==> src/rtl/nand_dq_delay_calib_pkg.sv <==
// Shared definitions for the NAND PHY DQ input-delay calibration.
//   - Calibration FSM state encoding.
//   - Default widths, timing constants and the training word. The IODELAY
//     instantiation uses the same tap-count constants.
package nand_dq_delay_calib_pkg;

    localparam int unsigned DEF_DQ_W        = 8;
    localparam int unsigned DEF_TAP_W       = 5;
    localparam int unsigned DEF_NUM_TAPS    = 1 << DEF_TAP_W;
    localparam int unsigned DEF_SETTLE_CYC  = 16;
    localparam int unsigned DEF_NUM_SAMPLES = 64;
    localparam int unsigned DEF_TIMEOUT_CYC = 1024;
    localparam int unsigned DEF_MIN_WIN     = 4;
    localparam logic [7:0]  DEF_EXP_PATTERN = 8'hA5;

    typedef enum logic [3:0] {
        StIdle,
        StTapRst,
        StSettle,
        StSample,
        StEval,
        StStep,
        StCtrRst,
        StCtrStep,
        StCtrSettle,
        StDone,
        StErr
    } calib_state_e;

endpackage

==> src/rtl/nand_dq_delay_calib_sampler.sv <==
// Per-tap training-read checker.
//   clk0, rst0   clock, async active-high reset
//   clear        hold both counters at 0 (asserted whenever the FSM is not sampling)
//   rd_data      captured DQ word
//   rd_valid     rd_data valid this cycle
//   pass         NUM_SAMPLES matching valid words seen (1-cycle pulse)
//   fail         mismatch on a valid word, or TIMEOUT_CYC cycles without passing
module nand_dq_delay_calib_sampler #(
    parameter int unsigned DQ_W        = 8,
    parameter int unsigned NUM_SAMPLES = 64,
    parameter int unsigned TIMEOUT_CYC = 1024,
    parameter logic [DQ_W-1:0] EXP_PATTERN = 8'hA5
) (
    input  logic            clk0,
    input  logic            rst0,
    input  logic            clear,
    input  logic [DQ_W-1:0] rd_data,
    input  logic            rd_valid,
    output logic            pass,
    output logic            fail
);

    localparam int unsigned CW = $clog2(NUM_SAMPLES + 1);
    localparam int unsigned TW = $clog2(TIMEOUT_CYC + 1);

    logic [CW-1:0] samp_cnt_q;
    logic [TW-1:0] tmo_cnt_q;
    logic          match;
    logic          samp_last;
    logic          tmo_last;

    assign match     = (rd_data == EXP_PATTERN);
    assign samp_last = rd_valid && match && (samp_cnt_q == CW'(NUM_SAMPLES - 1));
    assign tmo_last  = (tmo_cnt_q == TW'(TIMEOUT_CYC - 1));

    // Completing the sample count on the final timeout cycle still counts as a pass.
    assign pass = !clear && samp_last;
    assign fail = !clear && !samp_last && ((rd_valid && !match) || tmo_last);

    always_ff @(posedge clk0 or posedge rst0) begin
        if (rst0) begin
            samp_cnt_q <= '0;
            tmo_cnt_q  <= '0;
        end else if (clear) begin
            samp_cnt_q <= '0;
            tmo_cnt_q  <= '0;
        end else begin
            if (rd_valid && match) begin
                samp_cnt_q <= samp_cnt_q + CW'(1);
            end
            tmo_cnt_q <= tmo_cnt_q + TW'(1);
        end
    end

endmodule

==> src/rtl/nand_dq_delay_calib.sv <==
// Post-reset DQ input-delay calibration for the NAND PHY.
// Sweeps the DQ IODELAY across all taps, finds the first passing window of
// at least MIN_WIN taps and parks the delay at the window centre.
//   clk0, rst0          PHY clock, async active-high reset
//   start               1-cycle pulse: begin (or re-run) calibration when not busy
//   rd_data, rd_valid   captured training word and its valid strobe
//   pat_req             controller must stream training reads while high
//   dly_rst             IODELAY load-to-tap-0 pulse
//   dly_ce, dly_inc     IODELAY step pulse and direction (always increment)
//   tap_cur             tap currently programmed into the IODELAY
//   win_start, win_end  accepted window bounds
//   busy, done, err     status to the NAND controller
module nand_dq_delay_calib
    import nand_dq_delay_calib_pkg::*;
#(
    parameter int unsigned DQ_W        = DEF_DQ_W,
    parameter int unsigned TAP_W       = DEF_TAP_W,
    parameter int unsigned SETTLE_CYC  = DEF_SETTLE_CYC,
    parameter int unsigned NUM_SAMPLES = DEF_NUM_SAMPLES,
    parameter int unsigned TIMEOUT_CYC = DEF_TIMEOUT_CYC,
    parameter int unsigned MIN_WIN     = DEF_MIN_WIN,
    parameter logic [DQ_W-1:0] EXP_PATTERN = DEF_EXP_PATTERN
) (
    input  logic             clk0,
    input  logic             rst0,
    input  logic             start,
    input  logic [DQ_W-1:0]  rd_data,
    input  logic             rd_valid,
    output logic             pat_req,
    output logic             dly_rst,
    output logic             dly_ce,
    output logic             dly_inc,
    output logic [TAP_W-1:0] tap_cur,
    output logic [TAP_W-1:0] win_start,
    output logic [TAP_W-1:0] win_end,
    output logic             busy,
    output logic             done,
    output logic             err
);

    localparam int unsigned NUM_TAPS = 1 << TAP_W;
    localparam int unsigned SW       = $clog2(SETTLE_CYC + 1);
    localparam logic [TAP_W-1:0] LAST_TAP    = TAP_W'(NUM_TAPS - 1);
    localparam logic [SW-1:0]    SETTLE_LAST = SW'(SETTLE_CYC - 1);
    localparam logic [TAP_W:0]   MIN_WIN_L   = (TAP_W + 1)'(MIN_WIN);

    calib_state_e     state_q, state_d;
    logic [TAP_W-1:0] tap_q, tap_d;
    logic [SW-1:0]    settle_q, settle_d;
    logic             run_open_q, run_open_d;
    logic [TAP_W-1:0] run_start_q, run_start_d;
    logic [TAP_W-1:0] win_start_q, win_start_d;
    logic [TAP_W-1:0] win_end_q, win_end_d;
    logic             tap_pass_q, tap_pass_d;

    logic             samp_clear;
    logic             samp_pass;
    logic             samp_fail;
    logic [TAP_W-1:0] eval_start;
    logic [TAP_W:0]   close_len;
    logic [TAP_W:0]   run_len;
    logic [TAP_W:0]   win_sum;
    logic [TAP_W-1:0] centre;

    assign samp_clear = (state_q != StSample);

    nand_dq_delay_calib_sampler #(
        .DQ_W        (DQ_W),
        .NUM_SAMPLES (NUM_SAMPLES),
        .TIMEOUT_CYC (TIMEOUT_CYC),
        .EXP_PATTERN (EXP_PATTERN)
    ) u_sampler (
        .clk0     (clk0),
        .rst0     (rst0),
        .clear    (samp_clear),
        .rd_data  (rd_data),
        .rd_valid (rd_valid),
        .pass     (samp_pass),
        .fail     (samp_fail)
    );

    // A passing tap either extends the open run or opens a new one here.
    assign eval_start = run_open_q ? run_start_q : tap_q;
    // Run closed by the last tap passing: it includes that tap.
    assign close_len  = (TAP_W + 1)'(NUM_TAPS) - {1'b0, eval_start};
    // Run closed by a failing tap: it ends one tap before.
    assign run_len    = {1'b0, tap_q} - {1'b0, run_start_q};
    assign win_sum    = {1'b0, win_start_q} + {1'b0, win_end_q};
    assign centre     = win_sum[TAP_W:1];

    always_comb begin
        state_d     = state_q;
        tap_d       = tap_q;
        settle_d    = '0;
        run_open_d  = run_open_q;
        run_start_d = run_start_q;
        win_start_d = win_start_q;
        win_end_d   = win_end_q;
        tap_pass_d  = tap_pass_q;
        pat_req     = 1'b0;
        dly_rst     = 1'b0;
        dly_ce      = 1'b0;

        case (state_q)
            StIdle, StDone, StErr: begin
                if (start) begin
                    state_d = StTapRst;
                end
            end
            StTapRst: begin
                dly_rst     = 1'b1;
                tap_d       = '0;
                run_open_d  = 1'b0;
                win_start_d = '0;
                win_end_d   = '0;
                state_d     = StSettle;
            end
            StSettle, StCtrSettle: begin
                settle_d = settle_q + SW'(1);
                if (settle_q == SETTLE_LAST) begin
                    settle_d = '0;
                    state_d  = (state_q == StSettle) ? StSample : StDone;
                end
            end
            StSample: begin
                pat_req = 1'b1;
                if (samp_pass) begin
                    tap_pass_d = 1'b1;
                    state_d    = StEval;
                end else if (samp_fail) begin
                    tap_pass_d = 1'b0;
                    state_d    = StEval;
                end
            end
            StEval: begin
                if (tap_pass_q) begin
                    run_open_d  = 1'b1;
                    run_start_d = eval_start;
                    if (tap_q == LAST_TAP) begin
                        if (close_len >= MIN_WIN_L) begin
                            win_start_d = eval_start;
                            win_end_d   = LAST_TAP;
                            state_d     = StCtrRst;
                        end else begin
                            state_d = StErr;
                        end
                    end else begin
                        state_d = StStep;
                    end
                end else begin
                    if (run_open_q && (run_len >= MIN_WIN_L)) begin
                        win_start_d = run_start_q;
                        win_end_d   = tap_q - TAP_W'(1);
                        state_d     = StCtrRst;
                    end else begin
                        run_open_d = 1'b0;
                        state_d    = (tap_q == LAST_TAP) ? StErr : StStep;
                    end
                end
            end
            StStep: begin
                dly_ce  = 1'b1;
                tap_d   = tap_q + TAP_W'(1);
                state_d = StSettle;
            end
            StCtrRst: begin
                dly_rst = 1'b1;
                tap_d   = '0;
                state_d = StCtrStep;
            end
            StCtrStep: begin
                if (tap_q == centre) begin
                    state_d = StCtrSettle;
                end else begin
                    dly_ce = 1'b1;
                    tap_d  = tap_q + TAP_W'(1);
                end
            end
            default: begin
                state_d = StIdle;
            end
        endcase
    end

    assign dly_inc   = dly_ce;
    assign tap_cur   = tap_q;
    assign win_start = win_start_q;
    assign win_end   = win_end_q;
    assign done      = (state_q == StDone);
    assign err       = (state_q == StErr);
    assign busy      = !(state_q == StIdle || state_q == StDone || state_q == StErr);

    always_ff @(posedge clk0 or posedge rst0) begin
        if (rst0) begin
            state_q     <= StIdle;
            tap_q       <= '0;
            settle_q    <= '0;
            run_open_q  <= 1'b0;
            run_start_q <= '0;
            win_start_q <= '0;
            win_end_q   <= '0;
            tap_pass_q  <= 1'b0;
        end else begin
            state_q     <= state_d;
            tap_q       <= tap_d;
            settle_q    <= settle_d;
            run_open_q  <= run_open_d;
            run_start_q <= run_start_d;
            win_start_q <= win_start_d;
            win_end_q   <= win_end_d;
            tap_pass_q  <= tap_pass_d;
        end
    end

endmodule

==> config.mk <==
export PLATFORM = asap7
export DESIGN_NAME = nand_dq_delay_calib
export DESIGN_NICKNAME = d
export VERILOG_FILES = /design/src/rtl/nand_dq_delay_calib_pkg.sv /design/src/rtl/nand_dq_delay_calib_sampler.sv /design/src/rtl/nand_dq_delay_calib.sv
export SDC_FILE = /design/constraint.sdc
export NUM_CORES = 1
export LEC_CHECK = 0
export BUFFER_PORTS_ARGS = -buffer_cell BUFx2_ASAP7_75t_R
export CORE_MARGIN = 2
export CORE_UTILIZATION = 30
export CORNER = BC
export DETAILED_ROUTE_END_ITERATION = 8
export PLACE_DENSITY = 0.58
export SETUP_SLACK_MARGIN = 5.0
export SKIP_LAST_GASP = 1
export SYNTH_ARGS = -nofsm -noshare
export SYNTH_HDL_FRONTEND = slang
export SYNTH_SLANG_ARGS = --single-unit
==> constraint.sdc <==
# times in ps, capacitances in fF
create_clock -name clk0 -period 840 [get_ports clk0]
set_input_delay 168 -clock clk0 [delete_from_list [all_inputs] [get_ports clk0]]
set_output_delay 168 -clock clk0 [all_outputs]
set_load 3 [all_outputs]
==> results.py, run 1 <==
metrics = {
    "layout": {
        "final_cells": 512,
        "syn2layout_area_growth_pct": 13.28,
        "drive_gt1_share_pct": 37.14,
        "antenna_cells": 0,
        "fillers": 767,
        "finish.utilization_pct": 34.93,
        "nets": 433,
        "most-common-layout-cells": "DFFASRHQNx1 (49), TIEHIx1 (49), BUFx2 (34)",
        "stdcell_area_sq_um": 54.59,
    },
    "routing": {
        "dr.pass1.iters": 4,
        "routed_wl_um": 958,
        "wl_per_cell_um": 1.871,
        "vias": 3354,
        "vias_per_cell": 6.551,
        "final_antenna_net_count": 0,
        "drc": 0,
        "drt_iter0_drc": 44,
    },
    "placed_design": {
        "numPortBuffers": 33,
        "dpl.cell_count": 504,
        "placed_area_sq_um": 53.76,
        "routabilityCongestion": 0.5627,
        "post-dp-hpwl_um": 720.3,
        "pre_cts_slack_ps": 388.7,
    },
    "global_routing": {
        "grt_use_m2_pct": 9.627,
        "grt_most_used_layer": "M2",
        "grt_pass1_wl_um": 1533,
        "m3_usage_pct": 8.270,
        "grt-ovfl-total": 0,
        "use_m4_pct": 1.440,
        "grt_max_degree": 50,
        "grt_use_total_pct": 4.185,
        "grt_pass1_vias": 3071,
    },
    "clock_network": {
        "cts_buffers": 5,
        "insertion_delay_ps": 45,
        "cts_tree": "built",
        "cts_post_setup_buffers_inserted": 0,
        "clock_sinks": 49,
        "htree_levels": 2,
        "clockBufferDepth": 2,
        "cts.clk_slew.worst_paths_ps": 21,
        "ctsHoldBuffers": 0,
        "clock-root-buffer": "BUFx4",
        "cts_resized": 0,
    },
    "sta": {
        "drv_slew": 0,
        "slew_headroom_pct": 64.45,
        "setup_viol": 0,
        "rsz0062_at_grt": "false",
        "setup_ws_ps": 338.9,
        "fin_tns_setup_ps": 0,
        "finalWorstPathRequiredPeriod_ps": 501.1,
        "fin_crit_sh_pct": 59.66,
        "worstMarginPinSlew_ps": 113.7,
        "hold_viol": 0,
        "clock.fmax_mhz": 1995,
        "fin_skew_ps": 3.421,
    },
    "worst_hold_path": {
        "min_to": "settle_q[4]$_DFF_PP0_",
        "min_path_type": "register to register",
        "hold_start": "settle_q[4]$_DFF_PP0_",
        "hold_path_depth": 2,
    },
    "pwr": {
        "p_per_area_mw_per_mm2": 5382,
        "peakVddDrop_v": 0.001298,
        "leakagePower_nw": 29.17,
    },
    "worst_setup_path": {
        "end_kind": "primary output",
        "path_class": "register to primary output",
        "r2r_cells": 10,
        "reg2reg_to": "tap_cur[1]$_DFFE_PP0P_",
        "arrival_ps": 333,
        "cp_max_fo": 5,
        "r2r_start": "win_end[1]$_DFFE_PP0P_",
        "cp.required_ps": 672,
        "critPathLaunchType": "register",
        "ff2ff_setup_slack_ps": 521,
    },
    "synth": {
        "seq_area_frac_synth_pct": 38.55,
        "synth_cells": 346,
        "syn_area_sq_um": 48.19,
        "synth_cell_types": 41,
        "synth_warnings": 1,
        "syn_avg_cell_area_sq_um": 0.1393,
        "synth-seq-cells": 49,
    },
    "floorplanning": {
        "boundaryPins": 34,
        "fp.dieW_um": 16.67,
        "initial_core_util_pct": 30.84,
        "die-height_um": 16.67,
        "die-area_sq_um": 278.0,
        "fp-row-count": 46,
        "core_sq_um": 156.3,
    },
    "run": {
        "maxCapViolCount": 0,
    },
    "run_status": {
        "status": "finished, final reports clean",
    },
}
[synthesized netlist by cell type (all sizes together)]
| library cell | n | area [sq um] |
|---|---|---|
| AND2 | 25 | 2.187 |
| AND3 | 19 | 1.662 |
| AND4 | 5 | 0.5249 |
| AND5 | 1 | 0.2916 |
| AO21 | 18 | 1.677 |
| AO221 | 1 | 0.1458 |
| AO32 | 2 | 0.2333 |
| AOI21 | 1 | 0.1166 |
| AOI211 | 1 | 0.1750 |
| AOI22 | 4 | 0.5832 |
| BUF | 16 | 1.706 |
| DFFASRHQN | 49 | 18.57 |
| FA | 2 | 0.4082 |
| INV | 37 | 1.691 |
| MAJ | 3 | 0.3937 |
| NAND2 | 22 | 1.925 |
| NOR2 | 10 | 0.8748 |
| NOR3 | 1 | 0.1604 |
| OA21 | 23 | 2.347 |
| OA211 | 9 | 1.050 |
| OA31 | 2 | 0.4374 |
| OA33 | 1 | 0.1458 |
| OAI21 | 14 | 1.633 |
| OAI22 | 1 | 0.1458 |
| OR2 | 12 | 1.108 |
| OR3 | 28 | 2.479 |
| OR4 | 11 | 1.137 |
| OR5 | 1 | 0.1166 |
| TIEHI | 1 | 0.04374 |
| XNOR2 | 12 | 1.968 |
| XOR2 | 14 | 2.245 |
[worst max-delay path, cell delays in order, from the launching register on]
cell and delay [ps]:
DFFASRHQNx1 45, INVx1 15, FAx1 30, FAx1 59, XOR2x2 31, AND2x2 14
OA211x2 21, AND5x2 36, NOR2x1 15, BUFx2 20
[how the worst max path moves through the flow]
stage | slack (ps) | endpoint | start | cells past startpoint
after floorplan | 388 | dly_inc | win_end[1]$_DFFE_PP0P_ | 9
after global placement | 393 | dly_ce | win_end[1]$_DFFE_PP0P_ | 9
after detailed placement | 389 | dly_inc | win_end[1]$_DFFE_PP0P_ | 9
after CTS | 337 | dly_inc | win_end[1]$_DFFE_PP0P_ | 9
after global routing | 327 | dly_inc | win_end[1]$_DFFE_PP0P_ | 9
final | 339 | dly_inc | win_end[1]$_DFFE_PP0P_ | 9
[layout make-up]
class | count | area (sq um) | area share (%)
Tie cell | 49 | 2.143 | 3.926
Clock buffer | 7 | 0.7582 | 1.389
Multi-Input combinational cell | 243 | 26.17 | 47.94
Tap cell | 92 | 2.683 | 4.915
Clock inverter | 1 | 0.07290 | 0.1335
Inverter | 37 | 1.691 | 3.098
Sequential cell | 49 | 18.57 | 34.03
Timing Repair Buffer | 34 | 2.493 | 4.567
[per-layer routing]
metal  part of all wire, %  routed length, um
M4                     7.4                 71
M3                      49                471
M7                       0                  0
M6                       0                  0
M2                      41                397
M5                     1.8                 17
[cells by family (layout without fill, tap and decap cells)]
kind of cell	Yosys count	count (layout)	synth area share [%]
other	1	49	0.09077
AND/OR/NAND/NOR	135	135	25.87
AO/OA/AOI/OAI	77	77	18.03
flip-flops	49	49	38.55
buffers and inverters	53	79	7.050
adder cells (fa/ha/maj)	5	5	1.664
XOR/XNOR	26	26	8.744
[state kept, by name, summed over array words and instances, names as in the netlist]
register              cells
u_sampler.tmo_cnt_q      11
u_sampler.samp_cnt_q      7
run_start_q               5
settle_q                  5
tap_cur                   5
win_end                   5
win_start                 5
state_q                   4
run_open_q                1
tap_pass_q                1
[report_power, final]
part / total, mW / switching [mW] / internal, mW
Clock: 0.0505 / 0.0286 / 0.0219
Sequential: 0.0879 / 0.0208 / 0.0672
Combinational: 0.155 / 0.0778 / 0.0775
[per-stage QoR]
| step | hold slack, ps | power (mW) |
|---|---|---|
| finish | 43.68 | 0.2938 |
| global route | 45.04 | 0.3073 |
| CTS | 43.73 | 0.2967 |
| detailed placement | 43.39 | 0.2463 |
| global placement | 43.31 | 0.2451 |
| floorplan | 42.11 | 0.2284 |
Note: power is estimated with default switching activity, not from simulation.
==> inputs of run 2 (changes only) <==
Settings changed: ABC_AREA set to 1.
Clock period 840 ps to 510 ps, I/O delays scaled along.
==> run 2 against run 1 <==
Effect of this change:
- critical path depth increased by 3
- final area up 11%
- wire length up 6.1%
- via count increased by 5.2%
- synthesized area increased by 13%
- synthesized cell count up 19%
- critical path type unchanged
- largest cell class unchanged
- highest routed layer unchanged
==> results.py, run 2 <==
metrics = {
    "worst_setup_path": {
        "worst_path_max_delay_cell": "FAx1",
        "path_class": "register to primary output",
        "cp_max_fo": 4,
        "path_delay_family": "adder cells",
        "reg2reg_to": "tap_cur[4]$_DFFE_PP0P_",
        "slowest_delay_ps": 53,
        "critPathLaunchType": "register",
        "cp_num_buf_inv": 3,
        "cp.required_ps": 408,
        "crit_chain": "NOR2x1 > FAx1 > FAx1 > XOR2x2 > NAND2x1 > AOI21x1 > NAND3x1 > OAI21x1 > INVx1 > NOR2x1 > INVx1 > BUFx2",
        "end_kind": "primary output",
        "r2r_start": "win_start[0]$_DFFE_PP0P_",
        "ff2ff_setup_slack_ps": 217,
        "r2r_cells": 11,
        "arrival_ps": 331,
    },
    "floorplanning": {
        "die-height_um": 17.47,
        "die-area_sq_um": 305.3,
        "boundaryPins": 34,
        "fp.dieW_um": 17.47,
        "core_sq_um": 177.2,
        "fp-row-count": 49,
        "initial_core_util_pct": 30.74,
    },
    "sta": {
        "slew_headroom_pct": 64.38,
        "finalWorstPathRequiredPeriod_ps": 433.2,
        "setup_viol": 0,
        "rsz0062_at_grt": "false",
        "hold_viol": 0,
        "fin_tns_setup_ps": 0,
        "fin_crit_sh_pct": 84.94,
        "clock.fmax_mhz": 2309,
        "drv_slew": 0,
        "hold_ws_ps": 38.66,
        "fin_skew_ps": 3.345,
        "worstMarginPinSlew_ps": 114.0,
    },
    "clock_network": {
        "cts.clk_slew.worst_paths_ps": 22,
        "cts_buffers": 5,
        "ctsHoldBuffers": 0,
        "clock-root-buffer": "BUFx4",
        "htree_levels": 2,
        "cts_resized": 0,
        "insertion_delay_ps": 45,
        "cts_tree": "built",
        "clock_sinks": 49,
        "cts_post_setup_buffers_inserted": 0,
        "clockBufferDepth": 2,
    },
    "synth": {
        "synth-seq-cells": 49,
        "seq_area_frac_synth_pct": 34.11,
        "yosysTopAreaCellShare_pct": 34.11,
        "yosysTopAreaCell": "DFFASRHQNx1",
        "synthTopCellsByArea": "DFFASRHQNx1 (34%), OAI21x1 (7.1%), NOR2x1 (6.6%)",
        "syn_avg_cell_area_sq_um": 0.1325,
        "synth_cell_types": 39,
        "synth-main-ff-cell": "DFFASRHQNx1",
        "synth.most_common_cell": "INVx1",
        "synthArstFlopShare_pct": 100.0,
        "synth_cells": 411,
        "netlist_top_cells_count": "INVx1 (60), DFFASRHQNx1 (49), NOR2x1 (41)",
        "syn_area_sq_um": 54.46,
        "synth_warnings": 1,
    },
    "pwr": {
        "p_per_area_mw_per_mm2": 10680,
        "peakVddDrop_v": 0.002377,
        "p_seq_share_pct": 26.9,
        "p_switching_uw": 345.8,
        "p_int_uw": 303.3,
        "power.total_uw": 649.1,
        "pwr-share-comb_pct": 60.8,
        "clkPwrFrac_pct": 12.4,
        "leakagePower_nw": 30.87,
        "switching_share_pct": 53.27,
    },
    "layout": {
        "nets": 499,
        "final_cells": 584,
        "fillers": 855,
        "finish.utilization_pct": 34.31,
        "drive_gt1_share_pct": 23.25,
        "reg_top3": "u_sampler.tmo_cnt_q: 11 flops, u_sampler.samp_cnt_q: 7 flops",
        "largest_reg_flops": 11,
        "most-common-layout-cells": "INVx1 (60), DFFASRHQNx1 (49), TIEHIx1 (49)",
        "final_common_cell": "INVx1",
        "syn2layout_area_growth_pct": 11.62,
        "top_register": "u_sampler.tmo_cnt_q",
        "antenna_cells": 0,
    },
    "global_routing": {
        "grt_use_total_pct": 4.189,
        "grt_most_used_layer": "M2",
        "m3_usage_pct": 8.528,
        "grt_pass1_vias": 3336,
        "grt-ovfl-total": 0,
        "use_m4_pct": 1.620,
        "grt_use_m2_pct": 9.260,
        "grt_max_degree": 50,
        "grt_pass1_wl_um": 1648,
    },
    "worst_hold_path": {
        "hold_path_depth": 1,
        "hold_start": "win_start[1]$_DFFE_PP0P_",
        "min_path_type": "register to register",
        "min_to": "win_start[1]$_DFFE_PP0P_",
    },
    "placed_design": {
        "numPortBuffers": 33,
        "routabilityCongestion": 0.5572,
        "post-dp-hpwl_um": 810.7,
        "dpl.cell_count": 576,
    },
    "run": {
        "maxCapViolCount": 0,
    },
    "routing": {
        "final_antenna_net_count": 0,
        "drc": 0,
        "drt_iter0_drc": 43,
        "dr.pass1.iters": 3,
        "wl_per_cell_um": 1.740,
        "vias": 3530,
        "routed_wl_um": 1016,
        "vias_per_cell": 6.045,
    },
    "run_status": {
        "status": "finished, final reports clean",
    },
}
run 2: cell count changes in the layout (fill, tap and decap cells not counted), moves of 9 or more:
cell | previous run | this run
NAND3x1 | 0 | 16
INVx1 | 33 | 60
OR3x1 | 26 | 0
OA21x2 | 23 | 5
OR4x1 | 10 | 1
AO21x1 | 11 | 30
OAI21x1 | 14 | 33
OA211x2 | 9 | 0
NAND2x1 | 22 | 39
NOR2x1 | 10 | 41
AOI21x1 | 1 | 20
run 2: metal layers:
metal | up-vias | wire [um]
M1 | 1387 | -
M2 | 2016 | 425
M3 | 111 | 503
M4 | 16 | 71
M5 | 0 | 15
M6 | 0 | 0
M7 | - | 0
run 2: area by class of cell:
cell class	count	area [sq um]	area share, %
Inverter	69	3.368	5.541
Tie cell	49	2.143	3.526
Timing Repair Buffer	34	2.493	4.102
Tap cell	98	2.858	4.701
Sequential cell	49	18.57	30.56
Multi-Input combinational cell	277	30.57	50.30
Clock inverter	3	0.2624	0.4318
Clock buffer	5	0.5103	0.8395
run 2: worst max-delay path by stage:
stage                             start       to  slack [ps]  cells after the start
5_1_grt        win_start[0]$_DFFE_PP0P_   dly_ce          60                     12
4_1_cts        win_start[0]$_DFFE_PP0P_   dly_ce          72                     12
3_5_place_dp   win_start[0]$_DFFE_PP0P_   dly_ce         124                     12
6_report       win_start[0]$_DFFE_PP0P_   dly_ce          77                     12
3_3_place_gp   win_start[0]$_DFFE_PP0P_  dly_inc         127                     12
2_1_floorplan    win_end[1]$_DFFE_PP0P_  dly_inc         126                     12
run 2: stage by stage:
stage | area, sq um | setup WS, ps
after floorplan | 56.56 | 125.7
after global placement | 60.01 | 127.1
after detailed placement | 60.01 | 124.4
after CTS | 60.78 | 72.25
after global routing | 60.78 | 59.76
final | 60.78 | 76.83
run 2: worst reg2reg max path: cells and delay by family, from the launching register on:
family | cells | stage delay (ps)
fa+ha+maj | 2 | 85
simple gates | 5 | 73
flops | 1 | 53
compound gates | 3 | 39
xor+xnor | 1 | 32
run 2: logic make-up (layout without fill, tap and decap cells):
family / Yosys count / after routing / synth area share (%)
other cells: 1 / 49 / 0.08032
fa+ha+maj: 3 / 3 / 0.9906
flops: 49 / 49 / 34.11
buf+inv: 84 / 111 / 9.665
compound gates: 95 / 95 / 18.98
simple gates: 161 / 161 / 30.79
xor+xnor: 18 / 18 / 5.382
run 2: power by group through the flow:
stage                     clock network, mW  logic (mW)  registers [mW]
final                                0.0804       0.394           0.174
after global routing                 0.0883       0.415           0.177
after CTS                            0.0833       0.397           0.175
after detailed placement                  0       0.396           0.178
after global placement                    0       0.395           0.177
after floorplan                           0       0.387           0.158
==> inputs of run 3 (changes only) <==
Clock period 510 ps to 422 ps, I/O delays scaled along.
==> run 3 against run 2 <==
Effect of this change:
- hold slack improved by 1.4 ps
- final cell count up 1.2%
- wire length shrank 0.39%
- critical path depth did not move
- combinational power is 22% higher
- utilization up 0.44 points
- clock skew rose by 0.43 ps
- die area did not move
- sequential cell count did not move
- register-to-register slack worse by 88 ps
- sequential power grew 21%
- via count grew 0.62%
- critical endpoint unchanged
==> results.py, run 3 (synthesis gave the netlist of run 2 again) <==
metrics = {
    "run_status": {
        "status": "finished, final reports clean",
    },
    "pwr": {
        "power.total_uw": 800.1,
        "peakVddDrop_v": 0.002858,
        "p_per_area_mw_per_mm2": 13000,
        "leakagePower_nw": 32.08,
    },
    "sta": {
        "setup_viol": 0,
        "hold_viol": 0,
        "slew_headroom_pct": 48.08,
        "worstMarginPinSlew_ps": 166.1,
        "setup_ws_ps": 22.85,
        "fin_tns_setup_ps": 0,
        "drv_slew": 0,
        "finalWorstPathRequiredPeriod_ps": 399.1,
        "rsz0062_at_grt": "false",
        "clock.fmax_mhz": 2505,
        "fin_skew_ps": 3.775,
        "fin_crit_sh_pct": 94.58,
    },
    "worst_setup_path": {
        "cp.required_ps": 338,
        "crit_chain": "INVx1 > FAx1 > FAx1 > XOR2x2 > NAND2x1 > AOI21x1 > NAND3x1 > OAI21x1 > INVx1 > NOR2x1 > INVx1 > BUFx2",
        "slowest_delay_ps": 52,
        "cp_max_fo": 3,
        "path_class": "register to primary output",
        "crit_top_cell": "INVx1",
        "end_kind": "primary output",
        "critPathLaunchType": "register",
        "worst_path_max_delay_cell": "FAx1",
        "arrival_ps": 315,
    },
    "routing": {
        "dr_wl_m3_um": 496,
        "final_antenna_net_count": 0,
        "vias_per_cell": 6.010,
        "routed_wl_um": 1012,
        "vias": 3552,
        "dr_wl_m4_um": 77,
        "drt_iter0_drc": 66,
        "wirelength_m2_um": 419,
        "drc": 0,
        "wl_per_cell_um": 1.712,
        "dr.pass1.iters": 4,
    },
    "floorplanning": {
        "boundaryPins": 34,
        "fp-row-count": 49,
        "die-height_um": 17.47,
        "core_sq_um": 177.2,
        "die-area_sq_um": 305.3,
        "initial_core_util_pct": 30.74,
        "fp.dieW_um": 17.47,
    },
    "layout": {
        "syn2layout_area_growth_pct": 13.04,
        "nets": 506,
        "final_common_cell": "INVx1",
        "drive_gt1_share_pct": 24.34,
        "antenna_cells": 0,
        "most-common-layout-cells": "INVx1 (60), DFFASRHQNx1 (49), TIEHIx1 (49)",
        "reg_top3": "u_sampler.tmo_cnt_q: 11 flops, u_sampler.samp_cnt_q: 7 flops",
        "largest_reg_flops": 11,
        "finish.utilization_pct": 34.74,
        "top_register": "u_sampler.tmo_cnt_q",
        "fillers": 877,
        "final_cells": 591,
    },
    "placed_design": {
        "numPortBuffers": 33,
        "pre_cts_slack_ps": 53.55,
        "routabilityCongestion": 0.5519,
        "dpl.cell_count": 576,
        "post-dp-hpwl_um": 821.4,
    },
    "clock_network": {
        "cts_buffers": 5,
        "clock-root-buffer": "BUFx4",
        "insertion_delay_ps": 46,
        "ctsHoldBuffers": 0,
        "cts_tree": "built",
        "clock_sinks": 49,
        "clockBufferDepth": 2,
        "cts.clk_slew.worst_paths_ps": 23,
        "htree_levels": 2,
    },
    "global_routing": {
        "grt-ovfl-total": 0,
        "grt_max_degree": 27,
        "grt_pass1_wl_um": 1679,
        "grt_use_total_pct": 4.216,
        "grt_pass1_vias": 3399,
    },
    "run": {
        "maxCapViolCount": 0,
    },
    "worst_hold_path": {
        "min_path_type": "register to register",
    },
}
-- run 3: cell count changes in the layout (fill, tap and decap cells not counted) --
cell	change
BUFx3	+7
INVx3	-1
BUFx12	+1
-- run 3: through the flow --
step	instance area [sq um]	hold slack [ps]
2_1_floorplan	56.56	36.94
3_3_place_gp	60.01	37.99
3_5_place_dp	60.01	38.79
4_1_cts	61.12	39.03
5_1_grt	61.56	42.11
6_report	61.56	40.06
-- run 3: metal layers --
metal,share of wire [%],global-route usage (%),vias to the layer above
M7,0,0,-
M6,0,0,0
M5,1.9,0.9792,2
M4,7.6,1.710,21
M3,49,8.301,118
M2,41,9.519,2009
M1,-,-,1402
-- run 3: final cells by class --
type / count / area [sq um] / share of cell area [%]
tap: 98 / 2.858 / 4.642
sequential: 49 / 18.57 / 30.18
multi-input combinational: 277 / 30.57 / 49.67
tie: 49 / 2.143 / 3.482
timing repair buffer: 41 / 3.106 / 5.045
inverter: 69 / 3.368 / 5.471
clock inverter: 2 / 0.1895 / 0.3079
clock buffer: 6 / 0.7436 / 1.208
-- run 3: repair_timing --
| item | in CTS | in global routing |
|---|---|---|
| setup endpoints to repair | 2 | 2 |
| setup buffers | 2 | 5 |
| gates resized for setup | 0 | 0 |
| pin swaps | 2 | 3 |
-- run 3: critical path: cells and delay by family, from the launching register on --
kind / cells / cell delay, ps
xor gates and xnor gates: 1 / 32
AOI/OAI and AO/OA: 2 / 28
and+or+nand+nor: 3 / 31
adders and majority gates: 2 / 82
buffers and inverters: 4 / 50
DFF: 1 / 45
-- run 3: worst paths after layout --
check	startpoint	end	slack (ps)	cells past startpoint
min	settle_q[3]$_DFF_PP0_	settle_q[3]$_DFF_PP0_	40	1
min in group asynchronous	rst0	u_sampler.tmo_cnt_q[7]$_DFF_PP0_	78	2
max	win_end[1]$_DFFE_PP0P_	dly_ce	23	12
max in group asynchronous	rst0	tap_cur[4]$_DFFE_PP0P_	264	3
max reg2reg	tap_pass_q$_DFFE_PP0P_	win_start[3]$_DFFE_PP0P_	129	6
min reg2reg	settle_q[3]$_DFF_PP0_	settle_q[3]$_DFF_PP0_	40	1
-- run 3: report_power, final --
group / leakage, nW / internal [mW] / switching (mW)
Combinational: 26.4 / 0.182 / 0.297
Clock: 0.756 / 0.0481 / 0.0626
Sequential: 4.97 / 0.153 / 0.0568
